[src/rtl/calr_pkg.sv]
// calr_pkg: shared state encoding, rice limit and cRiceParam adaptation rule for the CALR scheduler
package calr_pkg;
  typedef enum logic [1:0] {IDLE, START, WAIT, OUT} state_e;
  localparam int MAX_RICE_DEF = 4;
  // abs_lvl is two bits wider than any value so base+value cannot overflow
  function automatic logic [3:0] rice_update(input logic [3:0] used, input logic [1:0] base,
                                             input logic [31:0] value, input logic [3:0] max_rice);
    logic [33:0] abs_lvl;
    logic [33:0] thr;
    logic [4:0] nxt;
    abs_lvl = {2'b00, value} + {32'd0, base};
    thr = 34'd3 << used;
    nxt = {1'b0, used} + {4'd0, abs_lvl > thr};
    return (nxt > {1'b0, max_rice}) ? max_rice : nxt[3:0];
  endfunction
endpackage

[src/rtl/calr_rice_sched.sv]
// calr_rice_sched: single-in-flight sequencer feeding the CALR binarization engine with adaptive cRiceParam
// Optional watchdog on the engine done wait: define CALR_SCHED_TIMEOUT_EN.
module calr_rice_sched
  import calr_pkg::*;
#(
  parameter int VALUE_WIDTH    = 16,
  parameter int BIN_WIDTH      = 16,
  parameter int MAX_RICE       = MAX_RICE_DEF,
  parameter int TIMEOUT_CYCLES = 64
) (
  input  logic                   clk,
  input  logic                   rst,
  input  logic                   in_valid,
  output logic                   in_ready,
  input  logic [VALUE_WIDTH-1:0] in_value,
  input  logic [1:0]             in_base_level,
  input  logic                   in_sb_first,
  output logic                   eng_start,
  output logic [VALUE_WIDTH-1:0] eng_value,
  output logic [3:0]             eng_rice,
  input  logic                   eng_done,
  input  logic [BIN_WIDTH-1:0]   eng_bins,
  input  logic [BIN_WIDTH-1:0]   eng_len,
  output logic                   out_valid,
  input  logic                   out_ready,
  output logic [BIN_WIDTH-1:0]   out_bins,
  output logic [BIN_WIDTH-1:0]   out_len,
  output logic [3:0]             out_rice,
`ifdef CALR_SCHED_TIMEOUT_EN
  output logic                   err,
`endif
  output logic                   busy
);
  state_e                 state_q;
  logic [VALUE_WIDTH-1:0] value_q;
  logic [1:0]             base_q;
  logic [3:0]             eng_rice_q, rice_q, rice_d, out_rice_q;
  logic [BIN_WIDTH-1:0]   out_bins_q, out_len_q;
`ifdef CALR_SCHED_TIMEOUT_EN
  localparam int CW = $clog2(TIMEOUT_CYCLES + 1);
  logic [CW-1:0] cnt_q;
  logic          err_q;
  assign err = err_q;
`endif
  assign rice_d = rice_update(eng_rice_q, base_q, 32'(value_q), 4'(MAX_RICE));
  always_ff @(posedge clk or negedge rst) begin
    if (!rst) begin
      state_q    <= IDLE;
      value_q    <= '0;
      base_q     <= '0;
      eng_rice_q <= '0;
      rice_q     <= '0;
      out_rice_q <= '0;
      out_bins_q <= '0;
      out_len_q  <= '0;
`ifdef CALR_SCHED_TIMEOUT_EN
      cnt_q      <= '0;
      err_q      <= 1'b0;
`endif
    end else begin
      case (state_q)
        IDLE: if (in_valid) begin
          value_q    <= in_value;
          base_q     <= in_base_level;
          eng_rice_q <= in_sb_first ? 4'd0 : rice_q;
          state_q    <= START;
        end
        START: begin
`ifdef CALR_SCHED_TIMEOUT_EN
          cnt_q   <= '0;
`endif
          state_q <= WAIT;
        end
        // done is only trusted here; in START it may still be left over from the previous run
        WAIT: if (eng_done) begin
          out_bins_q <= eng_bins;
          out_len_q  <= eng_len;
          out_rice_q <= eng_rice_q;
          rice_q     <= rice_d;
          state_q    <= OUT;
        end
`ifdef CALR_SCHED_TIMEOUT_EN
        else if (cnt_q == CW'(TIMEOUT_CYCLES - 1)) begin
          err_q   <= 1'b1;
          state_q <= IDLE;
        end else cnt_q <= cnt_q + 1'b1;
`endif
        default: if (out_ready) state_q <= IDLE;
      endcase
    end
  end
  assign in_ready  = state_q == IDLE;
  assign eng_start = state_q == START;
  assign out_valid = state_q == OUT;
  assign busy      = state_q != IDLE;
  assign eng_value = value_q;
  assign eng_rice  = eng_rice_q;
  assign out_bins  = out_bins_q;
  assign out_len   = out_len_q;
  assign out_rice  = out_rice_q;
endmodule

[config.mk]
export PLATFORM = asap7
export DESIGN_NAME = calr_rice_sched
export DESIGN_NICKNAME = d
export VERILOG_FILES = /design/src/rtl/calr_pkg.sv /design/src/rtl/calr_rice_sched.sv
export SDC_FILE = /design/constraint.sdc
export NUM_CORES = 1
export LEC_CHECK = 0
export ABC_AREA = 1
export ABC_CLOCK_PERIOD_IN_PS = 595
export BUFFER_PORTS_ARGS = -buffer_cell BUFx4_ASAP7_75t_R
export CELL_PAD_IN_SITES_DETAIL_PLACEMENT = 1
export CELL_PAD_IN_SITES_GLOBAL_PLACEMENT = 2
export CORE_AREA = 2.5 2.5 14.3 17.4
export CORNER = BC
export CTS_CLUSTER_SIZE = 14
export DETAILED_ROUTE_END_ITERATION = 7
export DIE_AREA = 0 0 16.8 19.9
export PLACE_DENSITY_LB_ADDON = 0.1
export REMOVE_ABC_BUFFERS = 1
export SLEW_MARGIN = 20
export SYNTH_ARGS = -nofsm -noshare
export SYNTH_HDL_FRONTEND = slang
export SYNTH_SLANG_ARGS = --single-unit
[constraint.sdc]
# times in ps, capacitances in fF
create_clock -name clk -period 595 [get_ports clk]
set_input_delay 59.5 -clock clk [delete_from_list [all_inputs] [get_ports clk]]
set_output_delay 59.5 -clock clk [all_outputs]
set_load 0.5 [all_outputs]
======== Word level (Yosys, flattened, before mapping) ========
Cells that the tools add are included.
storage, ports and cells
  word-level logic and storage cells ...... 30
  bits in registers ....................... 64
  bits of input ports ..................... 56
  output and inout port bits .............. 60
cells by class
  mux-type cells .......................... 6
  reductions and logical operators ........ 6
  add/sub/neg operators ................... 2
  shifts and indexed selects .............. 1
  order comparisons ....................... 2
  eq/ne operators ......................... 5
operators by type and width
  cell                                                                   count
  17-bit by 34-bit > comparator with 1-bit output                        1
  2-bit by 4-bit left shift with 34-bit output (first input constant)    1
  16-bit by 2-bit adder with 17-bit output                               1
  4-bit two-way mux                                                      2
  2-bit two-way mux                                                      3
  2-bit case mux with 3 select lines                                     1
  4-bit by 1-bit adder with 5-bit output                                 1
  5-bit by 3-bit > comparator with 1-bit output (second input constant)  1
  2-bit == test (second input constant)                                  2
  2-bit inequality test (second input constant)                          2
  2-bit AND reduction                                                    2
  4-bit nonzero test                                                     1
  3-bit AND reduction                                                    1
  2-bit by 1-bit == test with 1-bit output (second input constant)       1
  2-bit logical NOT                                                      1
  2-bit nonzero test                                                     1

======== Longest topological paths before layout ========
Gate-level depths: netlist of run 1.
  depth after elaboration ................. 5
  depth in mapped cells ................... 18
  mapped depth without buffers ............ 18

======== Worst setup path after synthesis of run 1 ========
Ideal clock, no wire load.
  path type ............................... reg-to-reg
  from .................................... register value_q[0] (netlist: eng_value[0])
  to ...................................... register rice_q[0]
  clock period less this slack ............ 339.9 ps
  data required time ...................... 579.8 ps
  path buffers ............................ 0
  stages on the path, launching flop included .. 17
  data arrival time ....................... 324.6 ps
  setup slack ............................. 255.1 ps
  setup time .............................. 15.2 ps
  path through ............................ DFFASRHQNx1 OR2x2 FAx1 INVx2 NOR2x2 NAND2x2 NAND2x1 XOR2x1 INVx1 NAND2x1 NOR2x1 NAND2x1 NOR3x1 NAND3x1 OAI21x1 XOR2x1 OAI21x1
between the ends
  word-level cells in the longest chain between the ends .. 5
ends and longest elaborated chain
  item                                                 RTL line               source
  start: declaration                                   calr_rice_sched.sv:35  logic [VALUE_WIDTH-1:0] value_q;
  start signal: assignment                             calr_rice_sched.sv:63  value_q <= in_value;
  16-bit by 2-bit adder with 17-bit output (*)         calr_pkg.sv:11         abs_lvl = {2'b00, value} + {32'd0, base};
  17-bit by 34-bit > comparator with 1-bit output (*)  calr_pkg.sv:13         nxt = {1'b0, used} + {4'd0, abs_lvl > thr};
  4-bit by 1-bit adder with 5-bit output (*)           calr_pkg.sv:13
  5-bit by 3-bit > comparator with 1-bit output        calr_pkg.sv:14         return (nxt > {1'b0, max_rice}) ? max_rice : nxt[3:0];
  4-bit two-way mux (*)                                calr_pkg.sv:14
  end signal: assignment                               calr_rice_sched.sv:79  rice_q <= rice_d;
  end: declaration                                     calr_rice_sched.sv:37  logic [3:0] eng_rice_q, rice_q, rice_d, out_rice_q;
Every way passes the cells marked *; elsewhere a longest branch is shown, timed or not.
A chain may end at the register's enable or synchronous reset.

======== Worst setup path in the final report of run 1 ========
  from .................................... register value_q[0] (netlist: eng_value[0])
  to ...................................... register rice_q[1]
The elaborated chain is that of the path after synthesis.

==> qor.yml, run 1 <==
worst_case_clock_buffer_depth: 2
route.layer.m2.wl_um: 483
fin_area_sq_um: 82.8
timing.critical_path.slowest_stage_cell: "DFFASRHQNx1_ASAP7_75t_R"
dieArea_sq_um: 334
area_delta_synth_final_pct: 27.9
cts_made_buffers: 9
synth-compound-area-share_pct: 17.2
max-vdd-ir-drop_uv: 2430
ys_seq_elements: 63
p_seq_share_pct: 30.2
timing_max_transition_violations_final: 0
port-buffer-count: 115
die_h_um: 19.9
drc: 0
endpoint_of_the_lowest_slack_register_to_register_path: "rice_q[1]$_DFFE_PN0P_"
htree_levels: 3
mappedNetlistArea_sq_um: 64.7
cts-hold-fix-buffers: 0
finalNetCount: 724
hold_wc_path_type: "primary input to register"
rows: 54
power.density_cell_area_nw_per_um2: 14600
power.internal_uw: 698
avgRoutedWirePerCell_um: 1.97
first_global_vias: 4733
mostFrequentLayoutCell: "BUFx4_ASAP7_75t_R"
max-cap-violations: 0
globalRouteTotalUtil_pct: 5.70
type_of_origin_of_the_critical_path: "register"
timing.critical_path.to_type: "register"
tightestPinTransition_ps: 163
ant_nets: 0
gp_congestion: 0.550
yosys_warnings: 1
clock_skew_ps: 2.70
route.m3.wl_um: 719
combinational_fraction_of_design_power_pct: 58.3
global_route_wire_length_before_repair_mm: 2.40
setup_viol_count_final: 0
achievable_freq_mhz: 2790
area_share_of_and_or_nand_nor_cells_after_synthesis_pct: 31.4
post_synth_xor_area_fraction_pct: 3.78
total_switching_power_uw: 511
yosys_most_used_dff: "DFFASRHQNx1_ASAP7_75t_R"
crit_type: "register to register"
cp_data_arrival_time_ps: 392
p_leak_uw: 0.0420
area_inside_the_core_boundary_sq_um: 171
run_status: "finished clean"
n_antenna_cell: 0
overall_routed_net_length_mm: 1.53
totalNegativeSetupSlack_ps: 0
placement.cell_area_sq_um: 80.1
rsz0062_at_grt: "false"
max_slew_margin_pct: 49.0
path_max_fanout: 5
post-cts-setup-buffer-count: 0
cts.clk_slew.worst_paths_ps: 16
rr_worst_depth: 17
synth_cell_types: 32
detail_route.iter0.violations: 127
hold_path.startpoint: "out_ready"
hold_depth: 2
post_cts_resized: 0
layout_worst_path_cycle_share_pct: 60.3
routed-wl-m4_um: 213
clk_sink_count: 63
final_cell_mix: "BUFx4_ASAP7_75t_R, INVx1_ASAP7_75t_R, NOR2x1_ASAP7_75t_R, DFFASRHQNx1_ASAP7_75t_R, TIEHIx1_ASAP7_75t_R"
worst_hold_endpoint: "state_q[1]$_DFFE_PN0P_"
timing.rr.start: "eng_value[0]$_DFFE_PN0P_"
main_combinational_cell_family_by_area_after_synthesis: "simple AND/OR/NAND/NOR gates"
synth_adder_area_share_pct: 0.315
clock_tree_from_tritoncts: "done"
initial_utilization_pct: 37.9
boundaryPins: 116
final_period_minus_worst_setup_slack_ps: 359
synthesis.instances: 502
routed-via-count: 4471
required_ps: 629
cp-startpoint: "eng_value[0]$_DFFE_PN0P_"
async_flop_share_pct: 100
drt-vias-per-instance: 5.73
layout-drive-gt1-share_pct: 28.1
detailed_place_hpwl_mm: 1.28
ff2ff_setup_slack_ps: 236
drt-pass1-iter-count: 4
pin_count_of_the_biggest_net_entering_global_routing: 65
clock_tree.root_cell: "BUFx4_ASAP7_75t_R"
synth_area_per_cell_sq_um: 0.129
seq_area_frac_synth_pct: 36.9
power_frac_clock_pct: 11.5
p_sw_share_pct: 42.2
die_width_um: 16.8
max_stage_delay_ps: 52
worstSkewPairLatency_ps: 47
overflow: 0
hold_viol: 0
critical_path.cell_chain: "OR2x2, FAx1, INVx2, NOR2x2, NAND2x2, NAND2x1, XOR2x1, INVx1, NAND2x1, NOR2x1, NAND2x1, NOR3x1, NAND3x1, OAI21x1, NOR2x1, NOR2x1, OAI21x1"
power by group through the flow:
stage          logic, uW  clock network, uW  registers [uW]
3_5_place_dp         707                  0             370
6_report             705                139             365
4_1_cts              709                142             366
3_3_place_gp         700                  0             369
2_1_floorplan        519                  0             357
5_1_grt              745                147             372
sequential cells by signal (all words and copies together) (netlist names):
register / cells
base_q: 2
out_bins: 16
out_len: 16
eng_value: 16
state_q: 2
eng_rice: 4
rice_q: 3
out_rice: 4
per-stage QoR:
stage	std cells	worst slack [ps]	utilization [%]	hold WS (ps)	power, uW
after floorplan	537	252	-	42.6	876
after global placement	762	242	46.9	49.0	1070
after detailed placement	762	237	46.9	48.7	1080
after CTS	778	234	48.1	20.0	1220
after global routing	780	218	48.5	18.7	1260
final	780	236	48.5	22.1	1210
critical path: cells and delay by family (launching register included):
family                   cells  cell delay (ps)
AND/OR/NAND/NOR             11              171
adder cells (fa/ha/maj)      1               43
AO/OA/AOI/OAI                2               32
XOR/XNOR                     1               21
buffers and inverters        2               23
flip-flops                   1               52
synth_stat cells, types with 3 or more instances:
| library cell | n | area, sq um |
|---|---|---|
| OA21x2_ASAP7_75t_R | 3 | 0.306 |
| NAND2x1_ASAP7_75t_R | 32 | 2.80 |
| OAI21x1_ASAP7_75t_R | 29 | 3.38 |
| NOR3x1_ASAP7_75t_R | 8 | 1.28 |
| NAND3x2_ASAP7_75t_R | 3 | 0.875 |
| XOR2x2_ASAP7_75t_R | 10 | 1.60 |
| AND3x1_ASAP7_75t_R | 14 | 1.22 |
| INVx1_ASAP7_75t_R | 86 | 3.76 |
| NAND2x2_ASAP7_75t_R | 5 | 0.729 |
| NAND3x1_ASAP7_75t_R | 21 | 3.37 |
| BUFx2_ASAP7_75t_R | 19 | 1.39 |
| AO21x1_ASAP7_75t_R | 62 | 5.42 |
| AOI21x1_ASAP7_75t_R | 14 | 1.63 |
| NOR2x2_ASAP7_75t_R | 10 | 1.46 |
| XOR2x1_ASAP7_75t_R | 3 | 0.525 |
| BUFx6f_ASAP7_75t_R | 4 | 0.583 |
| DFFASRHQNx1_ASAP7_75t_R | 63 | 23.9 |
| INVx2_ASAP7_75t_R | 6 | 0.350 |
| NOR2x1_ASAP7_75t_R | 86 | 7.52 |
| AND2x2_ASAP7_75t_R | 8 | 0.700 |
layout make-up:
type / instances / area, sq um
clock inverters: 3 / 0.262
fillers: 1210 / 88.1
tie cells: 63 / 2.76
multi-input cells: 316 / 34.1
flip-flops and latches: 63 / 23.9
repair buffers: 119 / 12.6
inverters: 95 / 4.36
well taps: 108 / 3.15
clock buffers: 13 / 1.74
routing by layer:
layer / GRT usage [%] / share of wire [%] / vias to the layer above
M1: - / - / 1803
M2: 9.37 / 32 / 2404
M3: 11.3 / 47 / 182
M4: 4.80 / 14 / 80
M5: 2.69 / 7.6 / 2
M6: 0 / 0 / 0
M7: 0 / 0 / -
cell families after synthesis:
kind of cell | count (synthesis)
compound gates | 110
other cells | 1
flops | 63
simple gates | 190
fa+ha+maj | 1
buf+inv | 122
xor+xnor | 15
worst max-delay path by stage:
stage	slack, ps	cells past startpoint	to
CTS	234	17	rice_q[1]$_DFFE_PN0P_
finish	236	17	rice_q[1]$_DFFE_PN0P_
detailed placement	237	17	rice_q[1]$_DFFE_PN0P_
global route	218	17	rice_q[1]$_DFFE_PN0P_
floorplan	252	5	rice_q[2]$_DFFE_PN0P_
global placement	242	16	rice_q[0]$_DFFE_PN0P_
Power figures use the tool's default switching activity.
==> run 2, diff against run 1 <==
--- a/config.mk
+++ b/config.mk
@@ -5,16 +5,16 @@
 export SDC_FILE = /design/constraint.sdc
 export NUM_CORES = 1
 export LEC_CHECK = 0
-export ABC_AREA = 1
-export ABC_CLOCK_PERIOD_IN_PS = 595
+export ABC_AREA = 0
+export ABC_CLOCK_PERIOD_IN_PS = 328
 export BUFFER_PORTS_ARGS = -buffer_cell BUFx4_ASAP7_75t_R
 export CELL_PAD_IN_SITES_DETAIL_PLACEMENT = 1
 export CELL_PAD_IN_SITES_GLOBAL_PLACEMENT = 2
-export CORE_AREA = 2.5 2.5 14.3 17.4
+export CORE_AREA = 2.5 2.5 14.9 18.2
 export CORNER = BC
 export CTS_CLUSTER_SIZE = 14
 export DETAILED_ROUTE_END_ITERATION = 7
-export DIE_AREA = 0 0 16.8 19.9
+export DIE_AREA = 0 0 17.4 20.7
 export PLACE_DENSITY_LB_ADDON = 0.1
 export REMOVE_ABC_BUFFERS = 1
 export SLEW_MARGIN = 20
==> constraint.sdc (replaced) <==
# times in ps, capacitances in fF
create_clock -name clk -period 328 [get_ports clk]
set_input_delay 32.8 -clock clk [delete_from_list [all_inputs] [get_ports clk]]
set_output_delay 32.8 -clock clk [all_outputs]
set_load 0.5 [all_outputs]
==> qor.yml, run 2 <==
endpoint_of_the_lowest_slack_register_to_register_path: "rice_q[0]$_DFFE_PN0P_"
rr_worst_depth: 13
achievable_freq_mhz: 2840
synth_area_per_cell_sq_um: 0.133
cts.clk_slew.worst_paths_ps: 18
power.density_cell_area_nw_per_um2: 25600
ff2ff_setup_slack_ps: -25
htree_levels: 3
n_antenna_cell: 0
n_fill_cell: 1288
rsz0062_at_grt: "true"
finalCoreUtilization_pct: 43.6
first_global_vias: 4816
crit_type: "register to register"
combinational_fraction_of_design_power_pct: 60.2
postLayoutSetupSlackWorst_ps: -24.7
cp_data_arrival_time_ps: 386
clock_tree.root_cell: "BUFx4_ASAP7_75t_R"
drt-pass1-iter-count: 4
port-buffer-count: 115
dpl.cell_count: 748
hold_viol: 1
max-vdd-ir-drop_uv: 4240
final_cell_mix: "BUFx4_ASAP7_75t_R, INVx1_ASAP7_75t_R, DFFASRHQNx1_ASAP7_75t_R, TIEHIx1_ASAP7_75t_R, AO21x1_ASAP7_75t_R"
clk_sink_count: 63
route.layer.m2.wl_um: 549
timing.rr.start: "base_q[0]$_DFFE_PN0P_"
overall_routed_net_length_mm: 1.65
max-cap-violations: 0
synthesis.instances: 438
ant_nets: 0
gp_congestion: 0.529
die_h_um: 20.7
cts_made_buffers: 9
fin_cells: 802
initial_utilization_pct: 30.7
clock_tree_from_tritoncts: "done"
worst_case_clock_buffer_depth: 2
p_seq_share_pct: 28.3
max_slew_margin_pct: 53.6
type_of_origin_of_the_critical_path: "register"
power.total_uw: 2120
drc: 0
setup_viol_count_final: 3
synthMostInstantiatedCell: "INVx1_ASAP7_75t_R"
timing_max_transition_violations_final: 0
mappedNetlistArea_sq_um: 58.2
yosysTopAreaCell: "DFFASRHQNx1_ASAP7_75t_R"
layout_worst_path_cycle_share_pct: 108
yosys_warnings: 1
power.internal_uw: 1340
avgRoutedWirePerCell_um: 2.06
overflow: 0
timing.critical_path.to_type: "register"
globalRouteTotalUtil_pct: 5.57
detail_route.iter0.violations: 123
post_cts_resized: 0
worstSkewPairLatency_ps: 48
clock_skew_ps: 3.55
area_delta_synth_final_pct: 42.1
area_inside_the_core_boundary_sq_um: 189
seq_area_frac_synth_pct: 41.1
ys_seq_elements: 63
final_period_minus_worst_setup_slack_ps: 353
dieArea_sq_um: 360
layout-drive-gt1-share_pct: 43.8
cp-startpoint: "base_q[0]$_DFFE_PN0P_"
route.m3.wl_um: 809
tightestPinTransition_ps: 148
routed-wl-m4_um: 182
p_leak_uw: 0.0453
hold_wc_path_type: "primary input to asynchronous set/reset pin"
required_ps: 362
pin_count_of_the_biggest_net_entering_global_routing: 64
failed_checks: "hold timing, setup timing"
synth_cell_types: 44
fin_hold_ws_ps: -1.36
global_route_wire_length_before_repair_mm: 2.54
async_flop_share_pct: 100
rows: 57
power_frac_clock_pct: 11.5
synthTopCellsByCount: "INVx1_ASAP7_75t_R, DFFASRHQNx1_ASAP7_75t_R, AO21x1_ASAP7_75t_R, NOR2x1_ASAP7_75t_R, AND2x2_ASAP7_75t_R"
finalNetCount: 740
detailed_place_hpwl_mm: 1.32
routed-via-count: 4735
netlist.area_leader.share_pct: 41.1
total_switching_power_uw: 776
path_max_fanout: 4
p_sw_share_pct: 36.6
boundaryPins: 116
run_status: "finished, violations left"
die_width_um: 17.4
synth.top_cells.by_area: "DFFASRHQNx1_ASAP7_75t_R, AO21x1_ASAP7_75t_R, NOR2x1_ASAP7_75t_R, INVx1_ASAP7_75t_R, AND2x2_ASAP7_75t_R"
yosys_most_used_dff: "DFFASRHQNx1_ASAP7_75t_R"
drt-vias-per-instance: 5.90
mostFrequentLayoutCell: "BUFx4_ASAP7_75t_R"
## run 2: cell types whose count changed after synthesis, sizes merged, moves of 10 or more
cell | previous run | this run
NOR2 | 96 | 45
INV | 95 | 68
NAND3 | 24 | 3
OAI21 | 29 | 9
AND2 | 9 | 27
NAND2 | 37 | 19
OR3 | 0 | 17
AOI21 | 14 | 4
## run 2: power by group through the flow
| stage | clock, uW | sequential (uW) | combinational, uW |
|---|---|---|---|
| after global placement | 0 | 607 | 1260 |
| after floorplan | 0 | 624 | 804 |
| final | 244 | 600 | 1270 |
| after global routing | 258 | 612 | 1350 |
| after CTS | 249 | 602 | 1280 |
| after detailed placement | 0 | 608 | 1270 |
## run 2: worst max path at each step
| stage | endpoint | slack [ps] | cells past startpoint |
|---|---|---|---|
| 3_3_place_gp | rice_q[0]$_DFFE_PN0P_ | -27 | 12 |
| 4_1_cts | rice_q[0]$_DFFE_PN0P_ | -24 | 13 |
| 3_5_place_dp | rice_q[0]$_DFFE_PN0P_ | -32 | 12 |
| 2_1_floorplan | rice_q[0]$_DFFE_PN0P_ | -61 | 11 |
| 5_1_grt | rice_q[0]$_DFFE_PN0P_ | -33 | 13 |
| 6_report | rice_q[0]$_DFFE_PN0P_ | -25 | 13 |
## run 2: layout make-up
class                      instances  area, sq um  share of cell area (%)
tap                              114         3.32                    4.02
multi-input combinational        286         29.7                    35.9
timing repair buffer             192         18.1                    21.9
sequential                        63         23.9                    28.9
clock buffer                      13         1.63                    1.98
inverter                          68         3.03                    3.67
tie                               63         2.76                    3.34
clock inverter                     3        0.262                   0.318
## run 2: cells by family after synthesis
group	Yosys count	synth area share, %
other cells	1	0.0752
buf+inv	88	7.87
fa+ha+maj	4	1.03
simple gates	163	27.2
compound gates	108	19.7
xor+xnor	11	3.03
flops	63	41.1
## run 2: stage by stage
stage | area (sq um) | setup slack (ps) | TNS [ps]
after floorplan | 59.3 | -60.7 | -180
after global placement | 77.9 | -26.7 | -73.5
after detailed placement | 77.9 | -32.2 | -90.3
after CTS | 81.3 | -24.4 | -66.8
after global routing | 82.6 | -32.6 | -89.5
final | 82.6 | -24.7 | -68.1
## run 2: routing by layer
| layer | vias to the layer above | global-route usage, % | part of all wire (%) |
|---|---|---|---|
| M4 | 87 | 3.76 | 11 |
| M6 | 0 | 0 | 0 |
| M2 | 2560 | 9.56 | 33 |
| M7 | - | 0 | 0 |
| M3 | 202 | 11.3 | 49 |
| M5 | 2 | 2.69 | 6.5 |
| M1 | 1884 | - | - |
## run 2: repair_timing
action	4_1_cts	5_1_grt
gates cloned	0	0
endpoints found under the hold margin	16	16
hold buffers	16	16
setup buffers	4	2
pin swaps	4	1
setup endpoints to repair	3	3
## run 2: critical path, cell delays in order, from the launching register on
cell and delay, ps:
DFFASRHQNx1_ASAP7_75t_R 44, OR2x2_ASAP7_75t_R 21, FAx1_ASAP7_75t_R 15, BUFx3_ASAP7_75t_R 20, INVx2_ASAP7_75t_R 7, OR4x2_ASAP7_75t_R 37
OR4x1_ASAP7_75t_R 30, XOR2x2_ASAP7_75t_R 20, OR5x1_ASAP7_75t_R 29, OR4x1_ASAP7_75t_R 31, OR5x2_ASAP7_75t_R 38, BUFx3_ASAP7_75t_R 17
OAI22x1_ASAP7_75t_R 10, OR3x2_ASAP7_75t_R 16
==> run 3, diff against run 2 <==
--- a/config.mk
+++ b/config.mk
@@ -8,13 +8,13 @@
 export ABC_AREA = 0
 export ABC_CLOCK_PERIOD_IN_PS = 328
 export BUFFER_PORTS_ARGS = -buffer_cell BUFx4_ASAP7_75t_R
-export CELL_PAD_IN_SITES_DETAIL_PLACEMENT = 1
-export CELL_PAD_IN_SITES_GLOBAL_PLACEMENT = 2
-export CORE_AREA = 2.5 2.5 14.9 18.2
+export CELL_PAD_IN_SITES_DETAIL_PLACEMENT = 0
+export CELL_PAD_IN_SITES_GLOBAL_PLACEMENT = 1
+export CORE_AREA = 2.5 2.5 13.7 16.7
 export CORNER = BC
 export CTS_CLUSTER_SIZE = 14
 export DETAILED_ROUTE_END_ITERATION = 7
-export DIE_AREA = 0 0 17.4 20.7
+export DIE_AREA = 0 0 16.2 19.2
 export PLACE_DENSITY_LB_ADDON = 0.1
 export REMOVE_ABC_BUFFERS = 1
 export SLEW_MARGIN = 20
==> qor.yml, run 3 (synthesis results as in run 2) <==
run_status: "finished, violations left"
failed_checks: "setup timing"
crit_type: "register to register"
worstSkewPairLatency_ps: 48
overall_routed_net_length_mm: 1.52
drt-vias-per-instance: 5.93
n_antenna_cell: 0
max-cap-violations: 0
timing.critical_path.to_type: "register"
overflow: 0
rr_worst_depth: 12
hold_viol: 0
avgRoutedWirePerCell_um: 1.93
ant_nets: 0
rows: 51
mostFrequentLayoutCell: "BUFx4_ASAP7_75t_R"
gp_congestion: 0.542
routed-via-count: 4659
achievable_freq_mhz: 2840
detail_route.iter0.violations: 106
clock_skew_ps: 4.35
clock_tree_from_tritoncts: "done"
boundaryPins: 116
required_ps: 361
port-buffer-count: 115
cp_data_arrival_time_ps: 385
dieArea_sq_um: 311
global_route_wire_length_before_repair_mm: 2.32
final_cell_mix: "BUFx4_ASAP7_75t_R, INVx1_ASAP7_75t_R, DFFASRHQNx1_ASAP7_75t_R, TIEHIx1_ASAP7_75t_R, AO21x1_ASAP7_75t_R"
postLayoutSetupSlackWorst_ps: -24.7
die_width_um: 16.2
hold_depth: 2
final_period_minus_worst_setup_slack_ps: 353
routed-wl-m4_um: 202
layout-drive-gt1-share_pct: 43.6
initial_utilization_pct: 38.0
route.layer.m2.wl_um: 487
worst_case_clock_buffer_depth: 2
finalCoreUtilization_pct: 53.5
placement.setup.worst_slack_ps: -32.2
area_delta_synth_final_pct: 41.0
power.density_cell_area_nw_per_um2: 25800
layout_worst_path_cycle_share_pct: 108
max_slew_margin_pct: 56.9
cts_made_buffers: 9
cts.clk_slew.worst_paths_ps: 17
area_inside_the_core_boundary_sq_um: 153
first_global_vias: 4548
max-vdd-ir-drop_uv: 10300
finalNetCount: 736
globalRouteTotalUtil_pct: 5.94
n_fill_cell: 867
pin_count_of_the_biggest_net_entering_global_routing: 64
path_max_fanout: 5
clock_tree.root_cell: "BUFx4_ASAP7_75t_R"
detailed_place_hpwl_mm: 1.21
route.m3.wl_um: 703
timing_max_transition_violations_final: 0
die_h_um: 19.2
hold_wc_path_type: "primary input to register"
drc: 0
htree_levels: 3
tightestPinTransition_ps: 138
rsz0062_at_grt: "true"
setup_viol_count_final: 3
drt-pass1-iter-count: 4
p_leak_uw: 0.0450
clk_sink_count: 63
type_of_origin_of_the_critical_path: "register"
-- run 3: changes by cell type in the layout (fill, tap and decap cells not counted), sizes merged --
cell / delta
BUF: -2
INV: -2
-- run 3: path summary, 6_finish.rpt --
kind | endpoint | slack (ps) | startpoint
worst max-delay path | rice_q[0]$_DFFE_PN0P_ | -25 | base_q[0]$_DFFE_PN0P_
worst min-delay path | out_len[0]$_DFFE_PN0P_ | 3 | eng_len[0]
worst max register to register | rice_q[0]$_DFFE_PN0P_ | -25 | base_q[0]$_DFFE_PN0P_
worst min register to register | eng_rice[2]$_DFFE_PN0P_ | 47 | rice_q[2]$_DFFE_PN0P_
max in group asynchronous | out_len[13]$_DFFE_PN0P_ | 279 | rst
min in group asynchronous | out_bins[9]$_DFFE_PN0P_ | 11 | rst
-- run 3: timing repair --
item / 4_1_cts / 5_1_grt
setup buffers: 4 / 1
setup endpoints to repair: 3 / 3
resized for setup: 1 / 0
hold buffers: 1 / 29
pin swaps: 8 / 8
endpoints found under the hold margin: 1 / 29
-- run 3: report_power, final --
part	internal (uW)	leakage [uW]	total, uW	switching (uW)
logic	733	0.0362	1270	535
registers	480	0.00719	603	123
clock network	140	0.00157	245	106
total	1350	0.0450	2120	764
-- run 3: area by class of cell --
cell class,instances,area (sq um),share of cell area [%]
well taps,102,2.97,3.63
tie cells,63,2.76,3.36
multi-input cells,286,29.7,36.2
flip-flops and latches,63,23.9,29.1
clock buffers,15,1.84,2.24
clock inverters,1,0.0875,0.107
repair buffers,188,17.7,21.6
inverters,68,3.03,3.70
-- run 3: critical path, stage by stage (launching register included) --
cell	delay, ps
DFFASRHQNx1_ASAP7_75t_R	44
OR2x2_ASAP7_75t_R	20
FAx1_ASAP7_75t_R	29
INVx2_ASAP7_75t_R	12
OR4x2_ASAP7_75t_R	36
OR4x1_ASAP7_75t_R	32
XOR2x2_ASAP7_75t_R	20
OR5x1_ASAP7_75t_R	32
OR4x1_ASAP7_75t_R	30
OR5x2_ASAP7_75t_R	39
BUFx3_ASAP7_75t_R	16
OAI22x1_ASAP7_75t_R	9
OR3x2_ASAP7_75t_R	17
-- run 3: routing by layer --
layer	GRT usage, %	part of all wire (%)
M3	11.2	46
M4	4.61	13
M6	0	0
M5	3.41	8.0
M7	0	0
M2	10.2	32
-- run 3: through the flow --
stage / power [uW] / hold WS, ps / cells / setup TNS, ps / instance area, sq um
6_report: 2120 / 2.93 / 786 / -71.7 / 82.0
5_1_grt: 2210 / 0.0266 / 786 / -107 / 82.0
3_3_place_gp: 1860 / 45.7 / 735 / -73.0 / 77.4
3_5_place_dp: 1870 / 45.8 / 735 / -92.6 / 77.4
4_1_cts: 2130 / 0.388 / 756 / -81.8 / 79.8
2_1_floorplan: 1430 / 15.9 / 480 / -180 / 59.3
